### src/rtl/mcu_pkg.sv
// Shared constants and types for the 14-bit MCU core.
// Address/data widths, the flush word and the next-PC select encoding.
package mcu_pkg;

    localparam int ADDR_W      = 11;
    localparam int DATA_W      = 14;
    localparam int STACK_DEPTH = 8;

    localparam logic [DATA_W-1:0] NOP_WORD = 14'h0000;

    // 2'b11 is deliberately not named: the fetch unit treats it as PC_INC.
    typedef enum logic [1:0] {
        PC_INC = 2'b00,
        PC_JMP = 2'b01,
        PC_RET = 2'b10
    } pc_sel_e;

endpackage

### src/rtl/pc_fetch_unit_return_stack.sv
// Circular hardware call/return stack. A push when full overwrites the oldest
// entry; a pop when empty still wraps. Both raise a one-cycle err pulse.
module return_stack
    import mcu_pkg::*;
#(
    parameter int DEPTH = STACK_DEPTH,
    parameter int AW    = ADDR_W
) (
    input  logic          clk,
    input  logic          rst,
    input  logic          push,
    input  logic          pop,
    input  logic [AW-1:0] push_data,
    output logic [AW-1:0] top,
    output logic          err
);

    localparam int SP_W  = $clog2(DEPTH);
    localparam int CNT_W = SP_W + 1;

    localparam logic [SP_W-1:0]  SP_ONE  = SP_W'(1);
    localparam logic [CNT_W-1:0] CNT_ONE = CNT_W'(1);
    localparam logic [CNT_W-1:0] FULL    = CNT_W'(DEPTH);

    logic [AW-1:0]    mem [DEPTH];
    logic [SP_W-1:0]  sp;
    logic [SP_W-1:0]  sp_prev;
    logic [CNT_W-1:0] count;

    // sp is exactly log2(DEPTH) bits, so +1/-1 wrap the circular buffer for free.
    assign sp_prev = sp - SP_ONE;
    assign top     = mem[sp_prev];
    assign err     = (push && (count == FULL)) || (pop && (count == '0));

    // NOTE: sequential state uses non-blocking assignments only, so every
    // always_ff block sees the pre-edge values of the others.
    always_ff @(posedge clk) begin
        if (rst) begin
            sp    <= '0;
            count <= '0;
            // NOTE: the stack array is cleared on reset because a RETURN on an
            // empty stack is architecturally visible and must yield address 0.
            for (int i = 0; i < DEPTH; i++) begin
                mem[i] <= '0;
            end
        end else if (push) begin
            mem[sp] <= push_data;
            sp      <= sp + SP_ONE;
            if (count != FULL) begin
                count <= count + CNT_ONE;
            end
        end else if (pop) begin
            sp <= sp_prev;
            if (count != '0) begin
                count <= count - CNT_ONE;
            end
        end
    end

endmodule

### src/rtl/pc_fetch_unit.sv
// Instruction-fetch stage: program counter, instruction register, next-PC
// selection with branch/skip flush, and the call/return stack.
module pc_fetch_unit #(
    parameter int                           ADDR_W      = mcu_pkg::ADDR_W,
    parameter int                           DATA_W      = mcu_pkg::DATA_W,
    parameter int                           STACK_DEPTH = mcu_pkg::STACK_DEPTH,
    parameter logic [mcu_pkg::DATA_W-1:0]   NOP_WORD    = mcu_pkg::NOP_WORD
) (
    input  logic              clk,
    input  logic              rst,
    input  logic [DATA_W-1:0] rom_data_in,
    output logic [ADDR_W-1:0] rom_addr_out,
    input  logic              stall,
    input  logic [1:0]        pc_sel,
    input  logic [ADDR_W-1:0] jump_target,
    input  logic              push,
    input  logic              skip,
    output logic [DATA_W-1:0] ir_out,
    output logic              ir_valid,
    output logic              stack_err
);

    import mcu_pkg::*;

    localparam logic [ADDR_W-1:0] PC_ONE = ADDR_W'(1);

    logic [ADDR_W-1:0] pc;
    logic [ADDR_W-1:0] next_pc;
    logic [ADDR_W-1:0] ret_addr;
    logic [DATA_W-1:0] ir;
    logic              ir_valid_q;
    logic              stack_err_q;
    logic              flush;
    logic              do_push;
    logic              do_pop;
    logic              stack_fault;

    // NOTE: every always_comb output gets a default first, so no path through
    // the case statement can leave a signal unassigned and infer a latch.
    always_comb begin
        next_pc = pc + PC_ONE;
        flush   = skip;
        do_push = 1'b0;
        do_pop  = 1'b0;
        case (pc_sel)
            PC_JMP: begin
                next_pc = jump_target;
                flush   = 1'b1;
                do_push = push && !stall;
            end
            PC_RET: begin
                next_pc = ret_addr;
                flush   = 1'b1;
                do_pop  = !stall;
            end
            default: ;
        endcase
    end

    // pc has already advanced past the CALL, so it is the return address.
    return_stack #(
        .DEPTH (STACK_DEPTH),
        .AW    (ADDR_W)
    ) u_return_stack (
        .clk       (clk),
        .rst       (rst),
        .push      (do_push),
        .pop       (do_pop),
        .push_data (pc),
        .top       (ret_addr),
        .err       (stack_fault)
    );

    always_ff @(posedge clk) begin
        if (rst) begin
            pc          <= '0;
            ir          <= NOP_WORD;
            ir_valid_q  <= 1'b0;
            stack_err_q <= 1'b0;
        end else if (!stall) begin
            pc         <= next_pc;
            ir         <= flush ? NOP_WORD : rom_data_in;
            ir_valid_q <= !flush;
            if (stack_fault) begin
                stack_err_q <= 1'b1;
            end
        end
    end

    assign rom_addr_out = pc;
    assign ir_out       = ir;
    assign ir_valid     = ir_valid_q;
    assign stack_err    = stack_err_q;

endmodule

### config.mk
export PLATFORM = ihp-sg13g2
export DESIGN_NAME = pc_fetch_unit
export DESIGN_NICKNAME = d
export VERILOG_FILES = /design/src/rtl/mcu_pkg.sv /design/src/rtl/pc_fetch_unit_return_stack.sv /design/src/rtl/pc_fetch_unit.sv
export SDC_FILE = /design/constraint.sdc
export NUM_CORES = 1
export LEC_CHECK = 0
export BUFFER_PORTS_ARGS = -buffer_cell sg13g2_buf_2
export CAP_MARGIN = 20
export CORE_AREA = 18 18 165 168
export DETAILED_ROUTE_END_ITERATION = 16
export DIE_AREA = 0 0 183 186
export GPL_TIMING_DRIVEN = 0
export PLACE_DENSITY = 0.78
export SLEW_MARGIN = 40
export SYNTH_ARGS = -nofsm -noshare
export SYNTH_HDL_FRONTEND = slang
export SYNTH_SLANG_ARGS = --single-unit
export TNS_END_PERCENT = 30
### constraint.sdc
create_clock -name clk -period 1.05 [get_ports clk]
set_input_delay 0.21 -clock clk [delete_from_list [all_inputs] [get_ports clk]]
set_output_delay 0.21 -clock clk [all_outputs]
set_load 0.005 [all_outputs]
== Word-level counts from Yosys, hierarchy flattened ==
Memory sizes are Yosys's and may differ from the RTL's.
Index checks and enable logic that the tools add are counted.

* Register bits: 34
* Memory bits (writable): 88
* Bits of input ports: 32
* Output and inout port bits: 27
* Logic and storage cells: 51
* Memories: 1

{| class="wikitable"
|+ Memory list
! memory !! depth !! width !! rd ports !! clocked after memory_dff !! wr ports !! line !! text
|-
| u_return_stack.mem || 8 || 11 || 1 || 0 || 8 || pc_fetch_unit_return_stack.sv:25 || <nowiki>logic [AW-1:0] mem [DEPTH];</nowiki>
|}

* Add/sub/neg operators: 5
* Eq/ne operators: 5
* Mux-type cells: 19
* Bitwise operators: 1
* Reductions and logical operators: 14

{| class="wikitable"
|+ Operators with widths
! kind !! count
|-
| one-hot mux 11 bit (2 select lines) || 1
|-
| 2-to-1 mux 4 bit || 4
|-
| 2-to-1 mux 14 bit || 1
|-
| adder 11 x 1 -> 11 bit, second input constant || 1
|-
| 2-to-1 mux 11 bit || 1
|-
| OR reduction 11 bit || 1
|-
| 2-to-1 mux 1 bit || 9
|-
| 2-to-1 mux 3 bit || 3
|-
| adder 4 x 1 -> 4 bit, second input constant || 1
|-
| == test 4 bit, second input constant || 1
|-
| zero test 4 bit || 1
|-
| inequality test 4 bit, second input constant || 1
|-
| nonzero test 2 bit || 2
|-
| nonzero test 4 bit || 1
|-
| subtractor 4 x 1 -> 4 bit, second input constant || 1
|-
| adder 3 x 1 -> 3 bit, second input constant || 1
|-
| logical AND 1 bit || 3
|-
| AND reduction 3 bit || 1
|-
| subtractor 3 x 1 -> 3 bit, second input constant || 1
|-
| == test 2 x 1 -> 1 bit, second input constant || 1
|-
| == test 2 bit, second input constant || 1
|-
| zero test 1 bit || 2
|-
| inequality test 2 bit, second input constant || 1
|-
| AND reduction 2 bit || 1
|-
| other kinds (3) || 3
|}

== Logic depth before layout (Yosys ltp) ==
Gate-level depths: netlist of run 1.

* Depth after elaboration: 8
* Mapped depth: 8
* Gate-level depth less buffers: 5

== Hierarchy ==
Synthesis of run 1 repeated with hierarchy kept, for this count alone.

* Cells, all modules: 610
* Area total of the unflattened synthesis: 11800.0 um2

{| class="wikitable"
|+ Modules (own cells, without submodules)
! module !! times used !! cells each !! area each (um2) !! sequential area each (um2)
|-
| return_stack || 1 || 449 || 9070.2 || 4653.9
|-
| pc_fetch_unit || 1 || 161 || 2729.8 || 1322.7
|}

== Worst setup path before layout of run 1 ==
Ideal clock, no wire load.

* Path type: input-to-reg
* Start: input pc_sel[1]
* End: memory u_return_stack.mem[7][0] (netlist bit)
* Arrival time: 1010 ps
* Data required time: 932 ps
* Slack: -78 ps
* Cell stages on the path: 6
* Buffers on the path: 1
* Path through: nand3b_1 -> nand2b_2 -> nor3_2 -> nand3_1 -> buf_4 -> mux2_1

{| class="wikitable"
|+ RTL lines
! item !! line !! text
|-
| from (decl) || pc_fetch_unit.sv:14 || <nowiki>input logic [1:0] pc_sel,</nowiki>
|-
| to (decl) || pc_fetch_unit_return_stack.sv:25 ||
|}

== Final worst setup path of run 1 ==
* Start: register u_return_stack.sp[1]
* End: register pc[3] (netlist: rom_addr_out[3])

* Longest elaborated chain between the ends: 3

{| class="wikitable"
|+ RTL lines
! item !! line !! text
|-
| from (decl) || pc_fetch_unit_return_stack.sv:26 || <nowiki>logic [SP_W-1:0] sp;</nowiki>
|-
| from (signal assigned) || pc_fetch_unit_return_stack.sv:48 || <nowiki>sp <= sp + SP_ONE;</nowiki>
|-
| from (signal assigned) || pc_fetch_unit_return_stack.sv:53 || <nowiki>sp <= sp_prev;</nowiki>
|-
| subtractor 3 x 1 -> 3 bit || pc_fetch_unit_return_stack.sv:31 || <nowiki>assign sp_prev = sp - SP_ONE;</nowiki>
|-
| memory (8 x 11 bit) || -- ||
|-
| one-hot mux 11 bit (2 select lines) || pc_fetch_unit.sv:45 || <nowiki>case (pc_sel)</nowiki>
|-
| to (signal assigned) || pc_fetch_unit.sv:81 || <nowiki>pc <= next_pc;</nowiki>
|-
| to (decl) || pc_fetch_unit.sv:27 || <nowiki>logic [ADDR_W-1:0] pc;</nowiki>
|}

No other way between the ends.
A chain may end at the register's enable or synchronous reset.

==> results of run 1 <==
-- power groups by stage --
stage               registers [mW]  clock network [mW]  logic, mW
global placement              6.44                   0      0.671
finish                        6.40                6.48      0.985
floorplan                     6.43                   0      0.472
detailed placement            6.44                   0      0.732
CTS                           6.40                6.38      0.862
global route                  6.40                6.72       1.03
-- logic make-up (layout without fill, tap and decap cells) --
family | Yosys count | in the layout
and+or+nand+nor | 168 | 168
DFF | 122 | 122
muxes | 110 | 110
buffers and inverters | 77 | 284
AOI/OAI and AO/OA | 75 | 75
xor gates and xnor gates | 11 | 11
other | 1 | 122
-- final cells by class --
type	instances	share of cell area
buffer	51	0.0403
clock buffer	49	0.0936
clock inverter	6	0.00203
inverter	24	0.00824
multi-input combinational	364	0.310
sequential	122	0.372
tie	122	0.0551
timing repair buffer	154	0.119
-- layout by cell type, fill, tap and decap left out, types with 8 or more instances in the layout --
| cell | count |
|---|---|
| xnor2_1 | 8 |
| nor2b_1 | 82 |
| o21ai_1 | 8 |
| buf_2 | 79 |
| nand2_2 | 11 |
| buf_8 | 51 |
| nand2_1 | 8 |
| nor2_1 | 28 |
| a21oi_1 | 9 |
| a22oi_1 | 29 |
| mux4_1 | 18 |
| buf_16 | 31 |
| dfrbpq_1 | 117 |
| mux2_1 | 91 |
| buf_4 | 8 |
| inv_1 | 29 |
| tiehi | 122 |
| a221oi_1 | 21 |
| buf_1 | 85 |
-- what timing repair did --
item	4_1_cts	5_1_grt
pin swaps	22	26
endpoints found under the setup margin	109	109
hold buffers	0	0
gates resized for setup	97	35
setup buffers	27	22
cloned	0	0
-- worst reg2reg max path, stage by stage (launching register included) --
cell,delay (ns)
dfrbpq_2,0.19
buf_8,0.09
buf_16,0.08
buf_16,0.08
buf_16,0.08
buf_1,0.08
mux4_1,0.15
mux2_1,0.14
nand2_1,0.09
a221oi_1,0.20
-- flip-flops by register name, summed over array words and instances, names as in the netlist --
| signal | count |
|---|---|
| u_return_stack.mem | 88 |
| u_return_stack.count | 4 |
| u_return_stack.sp | 3 |
| stack_err | 1 |
| ir_out | 14 |
| rom_addr_out | 11 |
| ir_valid | 1 |
-- per-layer routing --
metal	wire length, um	vias to the layer above
Metal5	24	-
Metal4	4140	7
Metal3	12300	443
Metal2	16300	2786
Metal1	-	2641
-- final timing paths --
check / from / end / depth (start not counted)
hold reg to reg: stack_err$_SDFFE_PP0P_ / stack_err$_SDFFE_PP0P_ / 2
setup reg to reg: u_return_stack.sp[1]$_SDFFE_PP0P_ / rom_addr_out[3]$_SDFFE_PP0N_ / 9
setup / recovery: u_return_stack.sp[1]$_SDFFE_PP0P_ / rom_addr_out[3]$_SDFFE_PP0N_ / 9
hold / removal: rom_data_in[6] / ir_out[6]$_SDFFE_PP0N_ / 3
-- per-stage QoR --
stage / cell area (sq um) / power [mW] / TNS (ns)
final: 16100 / 13.9 / -12.20
after CTS: 15600 / 13.6 / -5.78
after detailed placement: 13300 / 7.17 / -79.37
after floorplan: 12400 / 6.90 / -2.01
after global placement: 12900 / 7.11 / -30.96
after global routing: 16100 / 14.2 / -18.11
==> results list, run 1 <==
- The via count of the first global-routing pass is 5752.
- The synthesized netlist occupies a cell area of 11500 sq um.
- Count of mapped cells out of synthesis: between 500 and 600
- Post-synthesis cell type count: 32
- Clock transition at the register clock pins on the worst setup and hold paths after CTS: around 0.030 ns
- Worst hold slack: 0.0351 ns
- Walking the worst path, the cells encountered are buf_8 > buf_16 > buf_16 > buf_16 > buf_1 > mux4_1 > mux2_1 > nand2_1 > a221oi_1.
- Tap Cells: 0
* Cell with the biggest individual delay on the critical path: a221oi_1
- Max-cap violations: 0
* Unrepaired setup endpoints after global routing: true
* Initial antenna violation count: 0
- Final Routed Wirelength: between 30000 and 40000 um
- TritonCTS built the clock tree.
- For this design the total switching power over the nets is between 2 and 2.5 mW.
- Achievable Freq: 0.753 GHz
* Comb power frac: 0.071
- Number of nets at the end of the flow: slightly above 900
* Flip-flop and latch count after synthesis: between 100 and 150
* Metal4 track demand over resource: 0.0226
* Violations in the final reports: fanout limit, setup timing
* Most instantiated cells after synthesis: dfrbpq_1 (122), mux2_1 (92), nor2b_1 (84)
- Of the post-synthesis cell area, the part taken by muxes is 0.206.
- Wire length of the first global-routing pass: around 45000 um
- CP Data Required Time: 1.26 ns
- Of the cells placed in the final design, the portion with a size suffix greater than 1 is 0.228.
- For this run, the number of Yosys warnings is 1.
- XOR/XNOR share of the synthesized area: 0.0139
* Pin count of the biggest net entering global routing: 17
* Outcome: finished, violations left
- After layout, the worst setup slack is -0.278 ns.
* Avg Inst Size Synth: 20.3 sq um
- Number of max-slew violations in the final report: 0
* Area of the die: around 34000 sq um
- Total global routing track utilization: 0.120
* Clock tree root buffer cell: buf_8
- The analysis attributes to cell leakage a power of between 500 and 600 nW.
- For flop-to-flop paths, the worst setup slack is -0.28 ns.
- Via count: between 5k and 6k
- The path class of the tightest hold or removal check is input pin to register.
- CP Max Fanout: 8
- The max-fanout violation count came to 1.
* Worst Path Arrival: between 1.5 and 2 ns
- Power density relative to cell area: 863 nW/um^2
- After detailed placement, the design holds a cell count of 790.
- Highest ir drop seen on vdd: about 14 mV
- Synthesized-area fraction occupied by and/or/nand/nor cells: 0.131
- Of the synthesized area, sequential elements account for 0.522.
* Clock Latency Late Sink: approximately 0.38 ns
* Number of fillers in the final layout: 792
- Sort of element at the start of the critical path: register
- Synth area leader: dfrbpq_1
- The core region is 21600 sq um.
- Prevailing post-synth register cell: dfrbpq_1
- Site row count: 39
- Dominant combinational cell family by area after synthesis: multiplexers
- Across the routed clock network, the largest skew measured is 0.0304 ns.
- 0 antenna diodes ended up in the layout.
- Final estimated routing congestion in global placement: 0.478
- Combined area of the multi-input logic cells: about 5000 sq um
- Relative slew slack: 0.867
- Among the stages of the critical path, the cell type that occurs most often is buf_16.
- The share of total power dissipated in the clock network is 0.467.
* Routed wire per std cell: ~37 um
- The clock tree synthesis step divided the H-tree into 5 levels.
- Die width: around 180 um
- Post-Place Worst Slack: -1.03 ns
- Number of design rule violations left after detail routing: 0
- Number of detailed-route iterations in the first pass: 5
- Post-layout minimum cycle time: ~1.3 ns
- Critical path endpoint category: register
- Reg area: roughly 6000 sq um
- Initial core utilization: 0.531
* Post-route fraction of the period consumed by the critical path: 1.27
- Post-synthesis compound-gate area fraction: 0.0745
- DRT antenna net count: 0
- Net switching share of the total power: 0.180
- In this run the most used layer during global routing was Metal2.
* Critical path buffer and inverter count: 5
* Kind of cell adding the most delay to the critical path: buffers and inverters
- Vertical die dimension: 186 um
- Dividing the detail-routed via count by the number of cells gives 6.59.
* Kind of critical path: register to register
- Slew at the pin with the worst max-slew slack: between 0.3 and 0.4 ns
* Leftover overflow at the end of global routing: 0
- For this run, the share of the core covered by cells in the final layout is 0.745.
- Num Clock Sinks: about 120
- In the post-synthesis netlist, the cell with the most instances is dfrbpq_1.
* Number of buffers created by CTS: between 40 and 50
- For this run, global-route usage on Metal2 was measured as 0.318.
- The internal portion of the total power is 11.4 mW.
- Max Root-Sink Buffers: 3
- Number of buffers added on ports: 57
- The share of synthesized area in the top cell type comes to 0.522.
* Largest incremental delay on the critical path: about 0.20 ns
- Sequential share of power: 0.462
- Setup violations remaining at the end of the flow were counted as 99.
* Leading post-synthesis cells by cell area: dfrbpq_1 (52%), mux2_1 (15%), nor2b_1 (6.7%), mux4_1 (6.0%), a22oi_1 (2.7%)
- Synth-to-Final Area Change: 40.3%
- Final standard cell count with taps included and fillers excluded: approximately 900
* Number of DRC markers after the initial detailed-route iteration: approximately 720
- In the global route stage, Metal3 resource usage came out at 0.164.
- Number of placed I/O pins: just under 60
* Final number of hold-violating endpoints: 0
- Dpl hpwl: 19600 um
Note: power is estimated with default switching activity, not from simulation.
==> run 2: changes to the inputs <==
CORE_AREA = 25 25 172 175   (was 18 18 165 168)
DIE_AREA = 0 0 197 200   (was 0 0 183 186)
==> run 2 against run 1 <==
Against the previous run:
- the flow still finishes with violations (fanout limit, setup timing)
- critical path depth down 1
- sequential cell count unchanged
- die area up 16%
- clock-buffer cell count unchanged
- cell count down 0.67%
- sequential power about the same
- final area about the same
- sequential share of layout area about the same
- maximum frequency up 0.66%
- total power down 0.41%
- worst hold slack better by 0.0066 ns
- clock power down 1%
- critical endpoint is now rom_addr_out[1]$_SDFFE_PP0N_
==> results list, run 2 (synthesis results as in run 1) <==
* Outcome: finished, violations left (unchanged)
* Violations in the final reports: fanout limit, setup timing (unchanged)
- The max-fanout violation count came to 1 (unchanged).
- The total number of tap cells is 0 (unchanged).
- The antenna diode instance count was 0 (unchanged).
- Number of fillers in the final layout: 819 (was 792)
- The count of routing violations after the opening detailed-route iteration is 564 (was 719).
- The largest fanout of any net on the critical path came to 3 (was 8).
- The net switching power came to 2.42 mW (was 2.50 mW).
- Sequential share of power: 0.463 (was 0.462)
- TritonCTS clock tree: done (unchanged)
- The areal power density over the cells is 859 nW/um^2 (was 863 nW/um^2).
* Reg with most FFs: u_return_stack.mem (unchanged)
* Clk_skew: 0.00660 ns (was 0.0304 ns)
- The number of antenna violations at the first check in global routing came to 0 (unchanged).
* Initial core utilization: 0.531 (unchanged)
* Type of the tightest min-delay check: input pin to register (unchanged)
- Kind of critical path: register to register (unchanged)
- The power share of the clock group was 0.464 (was 0.467).
- Setup TNS: -12.06 ns (was -12.20 ns)
* Dpl hpwl: 19300 um (was 19600 um)
* Vias in the first global route: 5725 (was 5752)
* Via count: 5875 (was 5877)
- Final worst slack: -0.270 ns (was -0.278 ns)
* Die width: 197 um (was 183 um)
* Setup-violating endpoint count in the final report: 95 (was 99)
- Most used cells in the layout excluding fill and tap cells: tiehi (122), dfrbpq_1 (118), mux2_1 (92), nor2b_1 (82), buf_2 (79) (was tiehi (122), dfrbpq_1 (117), mux2_1 (91), buf_1 (85), nor2b_1 (82))
* Unrepaired setup endpoints after global routing: true (unchanged)
- The peak clock frequency supported by timing was 0.758 GHz (was 0.753 GHz).
- The switching power as a share of total power was 0.175 (was 0.180).
* Final estimated routing congestion in global placement: 0.568 (was 0.478)
- Leakage: 495 nW (was 502 nW)
* Number of design rule violations left after detail routing: 0 (unchanged)
- The length of the first detailed-routing pass in iterations is 5 (unchanged).
* Max-cap violations: 0 (unchanged)
* H-tree depth: 5 (unchanged)
- Post-Place Worst Slack: -0.991 ns (was -1.03 ns)
- Detail-routed via count per cell: 6.63 (was 6.59)
- The mean routed wirelength per cell was 35.1 um (was 36.7 um).
* Sort of element at the start of the critical path: register (unchanged)
- DRT antenna net count: 0 (unchanged)
- Number of buffers added on ports: 57 (unchanged)
* Total global routing track utilization: 0.102 (was 0.120)
- Clock Latency Late Sink: 0.37 ns (was 0.38 ns)
- Pin count of the biggest net entering global routing: 17 (unchanged)
- Leftover overflow at the end of global routing: 0 (unchanged)
- CP Data Required Time: 1.27 ns (was 1.26 ns)
* Number of buffers created by CTS: 49 (unchanged)
- Site row count: 39 (unchanged)
- Cell area after placement: 13300 sq um (unchanged)
- The maximum vdd drop was 7.78 mV (was 14.5 mV).
* Slew at the pin with the worst max-slew slack: 0.310 ns (was 0.334 ns)
- The number of flip-flops under the largest register name came to 88 (unchanged).
* Fin area: 16100 sq um (about the same)
- The count of clock tree sinks is 122 (unchanged).
- The max-slew violation total from the final report is 0 (unchanged).
- Final number of hold-violating endpoints: 0 (unchanged)
- Relative slew slack: 0.877 (was 0.867)
- The kind of capture point of the worst setup path is a register (unchanged).
- The portion of the clock cycle consumed by the worst path in the final layout was 1.26 (was 1.27).
- The vertical die dimension is 200 um (was 186 um).
- The total wirelength of the detailed-routed design came to 31100 um (was 32700 um).
- Area of the die: 39400 sq um (was 34000 sq um)
* Share of final-layout standard cells stronger than drive strength 1: 0.231 (was 0.228)
- The library cell used as clock root buffer was buf_8 (unchanged).
* Max Root-Sink Buffers: 3 (unchanged)
* Post-layout minimum cycle time: 1.32 ns (was 1.33 ns)
- The placeable core area came to 21600 sq um (unchanged).
- Comb power frac: 0.072 (was 0.071)
- The critical path data arrival time came to 1.54 ns (about the same).
- The number of nets at the end of the flow came to 914 (was 920).
- Synth-to-Final Area Change: 40.3% (about the same)
* Commonest non-fill, non-tap cell in the layout: tiehi (unchanged)
- Number of placed I/O pins: 59 (unchanged)
* Internal portion of total power: 11.4 mW (about the same)
- Clock transition at the register clock pins on the worst setup and hold paths after CTS: 0.03 ns (about the same)
* Wire length of the first global-routing pass: 44500 um (was 44800 um)
## run 2: cell types whose count changed in the layout (fill, tap and decap cells not counted), sizes merged
cell / change
buf: -6
## run 2: cell type report
cell class / count / area [sq um] / area share
clock inverters: 6 / 32.7 / 0.00203
multi-input cells: 364 / 4990 / 0.310
tie cells: 122 / 885 / 0.0551
clock buffers: 49 / 1500 / 0.0935
repair buffers: 148 / 1910 / 0.118
plain buffers: 51 / 642 / 0.0399
flip-flops and latches: 122 / 5980 / 0.372
inverters: 24 / 143 / 0.00891
## run 2: final timing paths
check,start,endpoint,slack [ns],cells past startpoint
worst max-delay path,u_return_stack.sp[1]$_SDFFE_PP0P_,rom_addr_out[1]$_SDFFE_PP0N_,-0.27,8
worst max register to register,u_return_stack.sp[1]$_SDFFE_PP0P_,rom_addr_out[1]$_SDFFE_PP0N_,-0.27,8
worst min register to register,stack_err$_SDFFE_PP0P_,stack_err$_SDFFE_PP0P_,0.28,2
worst min-delay path,rom_data_in[11],ir_out[11]$_SDFFE_PP0N_,0.04,3
## run 2: power groups by stage
stage	Sequential, mW	Combinational [mW]	Clock (mW)
6_report	6.40	1.00	6.41
5_1_grt	6.40	1.05	6.64
4_1_cts	6.40	0.892	6.37
3_5_place_dp	6.44	0.727	0
3_3_place_gp	6.44	0.671	0
2_1_floorplan	6.43	0.472	0
## run 2: worst max-delay path: stages, from the launching register on
cell      delay, ns
dfrbpq_2       0.19
buf_2          0.08
o21ai_1        0.19
nand2_2        0.13
buf_4          0.11
buf_8          0.08
mux2_1         0.15
nand2_2        0.07
a221oi_1       0.16
## run 2: what timing repair did
| item | 4_1_cts | 5_1_grt |
|---|---|---|
| hold buffers | 0 | 0 |
| resized for setup | 97 | 36 |
| setup buffers | 34 | 13 |
| pin swaps | 22 | 12 |
| endpoints found under the setup margin | 108 | 112 |
## run 2: stage by stage
step                power, mW  hold slack [ns]   util  std cells
finish                   13.8           0.0416  0.745        886
global route             14.1           0.0180  0.745        886
CTS                      13.7           0.0229  0.729        877
detailed placement       7.17            0.277  0.614        790
global placement         7.11            0.275  0.598        742
floorplan                6.90            0.269      -        685
## run 2: metal layers
| layer | wire length (um) | up-vias | global-route usage |
|---|---|---|---|
| Metal5 | 90 | - | 0 |
| Metal2 | 16300 | 2829 | 0.270 |
| Metal4 | 3090 | 14 | 0.0172 |
| Metal3 | 11700 | 401 | 0.139 |
| Metal1 | - | 2631 | - |
==> run 3: changes to the inputs <==
CORE_AREA = 25 25 219 222   (was 25 25 172 175)
DIE_AREA = 0 0 244 247   (was 0 0 197 200)
PLACE_DENSITY = default   (was 0.78)
==> run 3 against run 2 <==
Against the previous run:
- the run still ends with fanout limit, setup timing unresolved
- sequential cell count unchanged
- sequential power about the same
- via count decreased by 12%
- register-to-register slack improved by 0.03 ns
- critical path type unchanged
==> results list, run 3 (synthesis results as in run 1) <==
- The overall power consumption is 13.7 mW (was 13.8 mW).
- Final estimated routing congestion in global placement: 0.503 (was 0.568)
* Die width: 244 um (was 197 um)
- The final setup violation count was 88 (was 95).
- The max-fanout violation count is 1 (unchanged).
- The number of clock buffers inserted by TritonCTS was 49 (unchanged).
* DRT antenna net count: 0 (unchanged)
- Clock Latency Late Sink: 0.37 ns (about the same)
- The number of nets at the end of the flow is 916 (was 914).
- The maximum vdd drop is 14.8 mV (was 7.78 mV).
- The startpoint type of the worst setup path is a register (unchanged).
- Number of placed I/O pins: 59 (unchanged)
- Violations in the final reports: fanout limit, setup timing (unchanged)
* Total net switching power: 2.37 mW (was 2.42 mW)
- The type of the worst min-delay path is input pin to register (unchanged).
- Post-layout minimum cycle time: 1.29 ns (was 1.32 ns)
* Synth-to-Final Area Change: 39.7% (was 40.3%)
* Sequential share of power: 0.465 (was 0.463)
* Pin count of the biggest net entering global routing: 17 (unchanged)
- Site row count: 51 (was 39)
- Slew at the pin with the worst max-slew slack: 0.458 ns (was 0.310 ns)
- Combined area of the multi-input logic cells: 4980 sq um (was 4990 sq um)
- Final worst slack: -0.242 ns (was -0.270 ns)
- Critical-path cell list: buf_8 > buf_16 > mux2_1 > a221oi_1 > a21oi_2 > a221oi_1 > nor4_2 (was buf_2 > o21ai_1 > nand2_2 > buf_4 > buf_8 > mux2_1 > nand2_2 > a221oi_1).
* Finished Core Util: 0.429 (was 0.745)
- Reg with most FFs: u_return_stack.mem (unchanged)
- Number of buffers added on ports: 57 (unchanged)
- The number of antenna violations at the first check in global routing is 0 (unchanged).
- Routed wire per std cell: 31.0 um (was 35.1 um)
- The vertical die dimension is 247 um (was 200 um).
- TritonCTS clock tree: done (unchanged)
- Clk_skew: 0.00588 ns (was 0.00660 ns)
- Net switching share of the total power: 0.172 (was 0.175)
- Wire length of the first global-routing pass: 41000 um (was 44500 um)
* CP Data Required Time: 1.29 ns (was 1.27 ns)
* Cell with the biggest individual delay on the critical path: a221oi_1 (was dfrbpq_2)
- The portion of the clock cycle consumed by the worst path in the final layout is 1.23 (was 1.26).
* Critical path endpoint category: register (unchanged)
* Number of DRC markers after the initial detailed-route iteration: 298 (was 564)
- The largest buffer count on any clock path was 3 (unchanged).
* Initial core utilization: 0.307 (was 0.531)
* Share of final-layout standard cells stronger than drive strength 1: 0.226 (was 0.231)
- The maximum level of the CTS H-tree came to 5 (unchanged).
* Commonest non-fill, non-tap cell in the layout: tiehi (unchanged)
* Kind of critical path: register to register (unchanged)
- The post-route DRC violation count came to 0 (unchanged).
- The number of hold violations in the final report came to 0 (unchanged).
- Count of antenna diodes in the layout: 0 (unchanged)
- Placeable core area: 37300 sq um (was 21600 sq um)
- Fraction of power consumed by the clock network: 0.465 (was 0.464)
- Worst hold slack: 0.0386 ns (was 0.0416 ns)
* Total global routing track utilization: 0.0611 (was 0.102)
* Detail-routed via count per cell: 5.83 (was 6.63)
- Clock transition at the register clock pins on the worst setup and hold paths after CTS: 0.03 ns (about the same)
* Leftover overflow at the end of global routing: 0 (unchanged)
* Number of detailed-route iterations in the first pass: 4 (was 5)
- Internal portion of total power: 11.4 mW (about the same)
- The count of clock tree sinks came to 122 (unchanged).
* Achievable Freq: 0.774 GHz (was 0.758 GHz)
* Final Routed Wirelength: 27500 um (was 31100 um)
- The max-slew violation total from the final report is 0 (unchanged).
- Largest register FFs: 88 (unchanged)
- Clock tree root buffer cell: buf_8 (unchanged)
- Outcome: finished, violations left (unchanged)
- The largest stage delay on the critical path is 0.26 ns (was 0.19 ns).
- Comb power frac: 0.070 (was 0.072)
- The total number of tap cells was 0 (unchanged).
- The max-cap violation count is 0 (unchanged).
- The relative max-transition margin came to 0.817 (was 0.877).
- The largest fanout of any net on the critical path came to 6 (was 3).
* Worst Path Arrival: 1.54 ns (about the same)
* Dpl hpwl: 19700 um (was 19300 um)
- Reg area: 5980 sq um (about the same)
- The via count of the first global-routing pass came to 5447 (was 5725).
- The number of filler cells placed in the layout came to 2168 (was 819).
* Leakage: 1450 nW (was 495 nW)
- Most used cells in the layout excluding fill and tap cells: tiehi (122), dfrbpq_1 (119), mux2_1 (92), nor2b_1 (82), buf_2 (81) (was tiehi (122), dfrbpq_1 (118), mux2_1 (92), nor2b_1 (82), buf_2 (79))
* Area of the die: 60300 sq um (was 39400 sq um)
- The areal power density over the cells came to 859 nW/um^2 (about the same).
- Unrepaired setup endpoints after global routing: true (unchanged)
* Crit path top cell by count: a221oi_1 (was nand2_2)
- Via count: 5177 (was 5875)
==> run 3: changes by cell type in the layout (fill, tap and decap cells not counted), sizes merged <==
| cell | change |
|---|---|
| buf | +2 |
==> run 3: per-stage QoR <==
| stage | std cells | TNS (ns) | instance area (sq um) | worst slack [ns] |
|---|---|---|---|---|
| floorplan | 685 | -2.01 | 12400 | -0.0678 |
| global placement | 742 | -37.09 | 12900 | -0.391 |
| detailed placement | 790 | -81.34 | 13300 | -1.06 |
| CTS | 879 | -7.06 | 15800 | -0.196 |
| global route | 888 | -11.67 | 16000 | -0.295 |
| finish | 888 | -7.44 | 16000 | -0.242 |
==> run 3: final cells by class <==
class                   count  area share
repair buffers            151       0.117
clock buffers              49      0.0939
plain buffers              50      0.0390
tie cells                 122      0.0553
flip-flops and latches    122       0.374
multi-input cells         364       0.311
clock inverters             6     0.00204
inverters                  24     0.00850
==> run 3: timing repair <==
item                                    in CTS  in global routing
pin swaps                                   22                 18
endpoints found under the setup margin     108                105
hold buffers                                 0                  0
resized for setup                          104                 25
setup buffers                               36                 14
gates cloned                                 0                  0
==> run 3: final timing paths <==
kind / depth (start not counted) / to / slack [ns] / start
setup / recovery: 7 / rom_addr_out[7]$_SDFFE_PP0N_ / -0.24 / u_return_stack.sp[1]$_SDFFE_PP0P_
hold / removal: 3 / ir_out[2]$_SDFFE_PP0N_ / 0.04 / rom_data_in[2]
setup reg to reg: 7 / rom_addr_out[7]$_SDFFE_PP0N_ / -0.24 / u_return_stack.sp[1]$_SDFFE_PP0P_
hold reg to reg: 2 / stack_err$_SDFFE_PP0P_ / 0.28 / stack_err$_SDFFE_PP0P_
==> run 3: critical path: cells and delay by family, from the launching register on <==
kind | cells | cell delay, ns
simple gates | 1 | 0.08
buf+inv | 2 | 0.15
mux | 1 | 0.15
flops | 1 | 0.19
compound gates | 3 | 0.59
==> run 3: routing by layer <==
layer | part of all wire | global-route usage | up-vias | wire length, um
Metal1 | - | - | 2636 | -
Metal2 | 0.53 | 0.147 | 2415 | 14600
Metal3 | 0.44 | 0.101 | 119 | 12200
Metal4 | 0.025 | 0 | 7 | 687
Metal5 | 0.0019 | 0 | - | 52
==> run 3: power groups by stage <==
stage,clock (mW),combinational [mW],sequential [mW]
4_1_cts,6.41,0.911,6.40
2_1_floorplan,0,0.472,6.43
3_3_place_gp,0,0.696,6.44
3_5_place_dp,0,0.748,6.44
6_report,6.39,0.958,6.40
5_1_grt,6.68,1.02,6.40
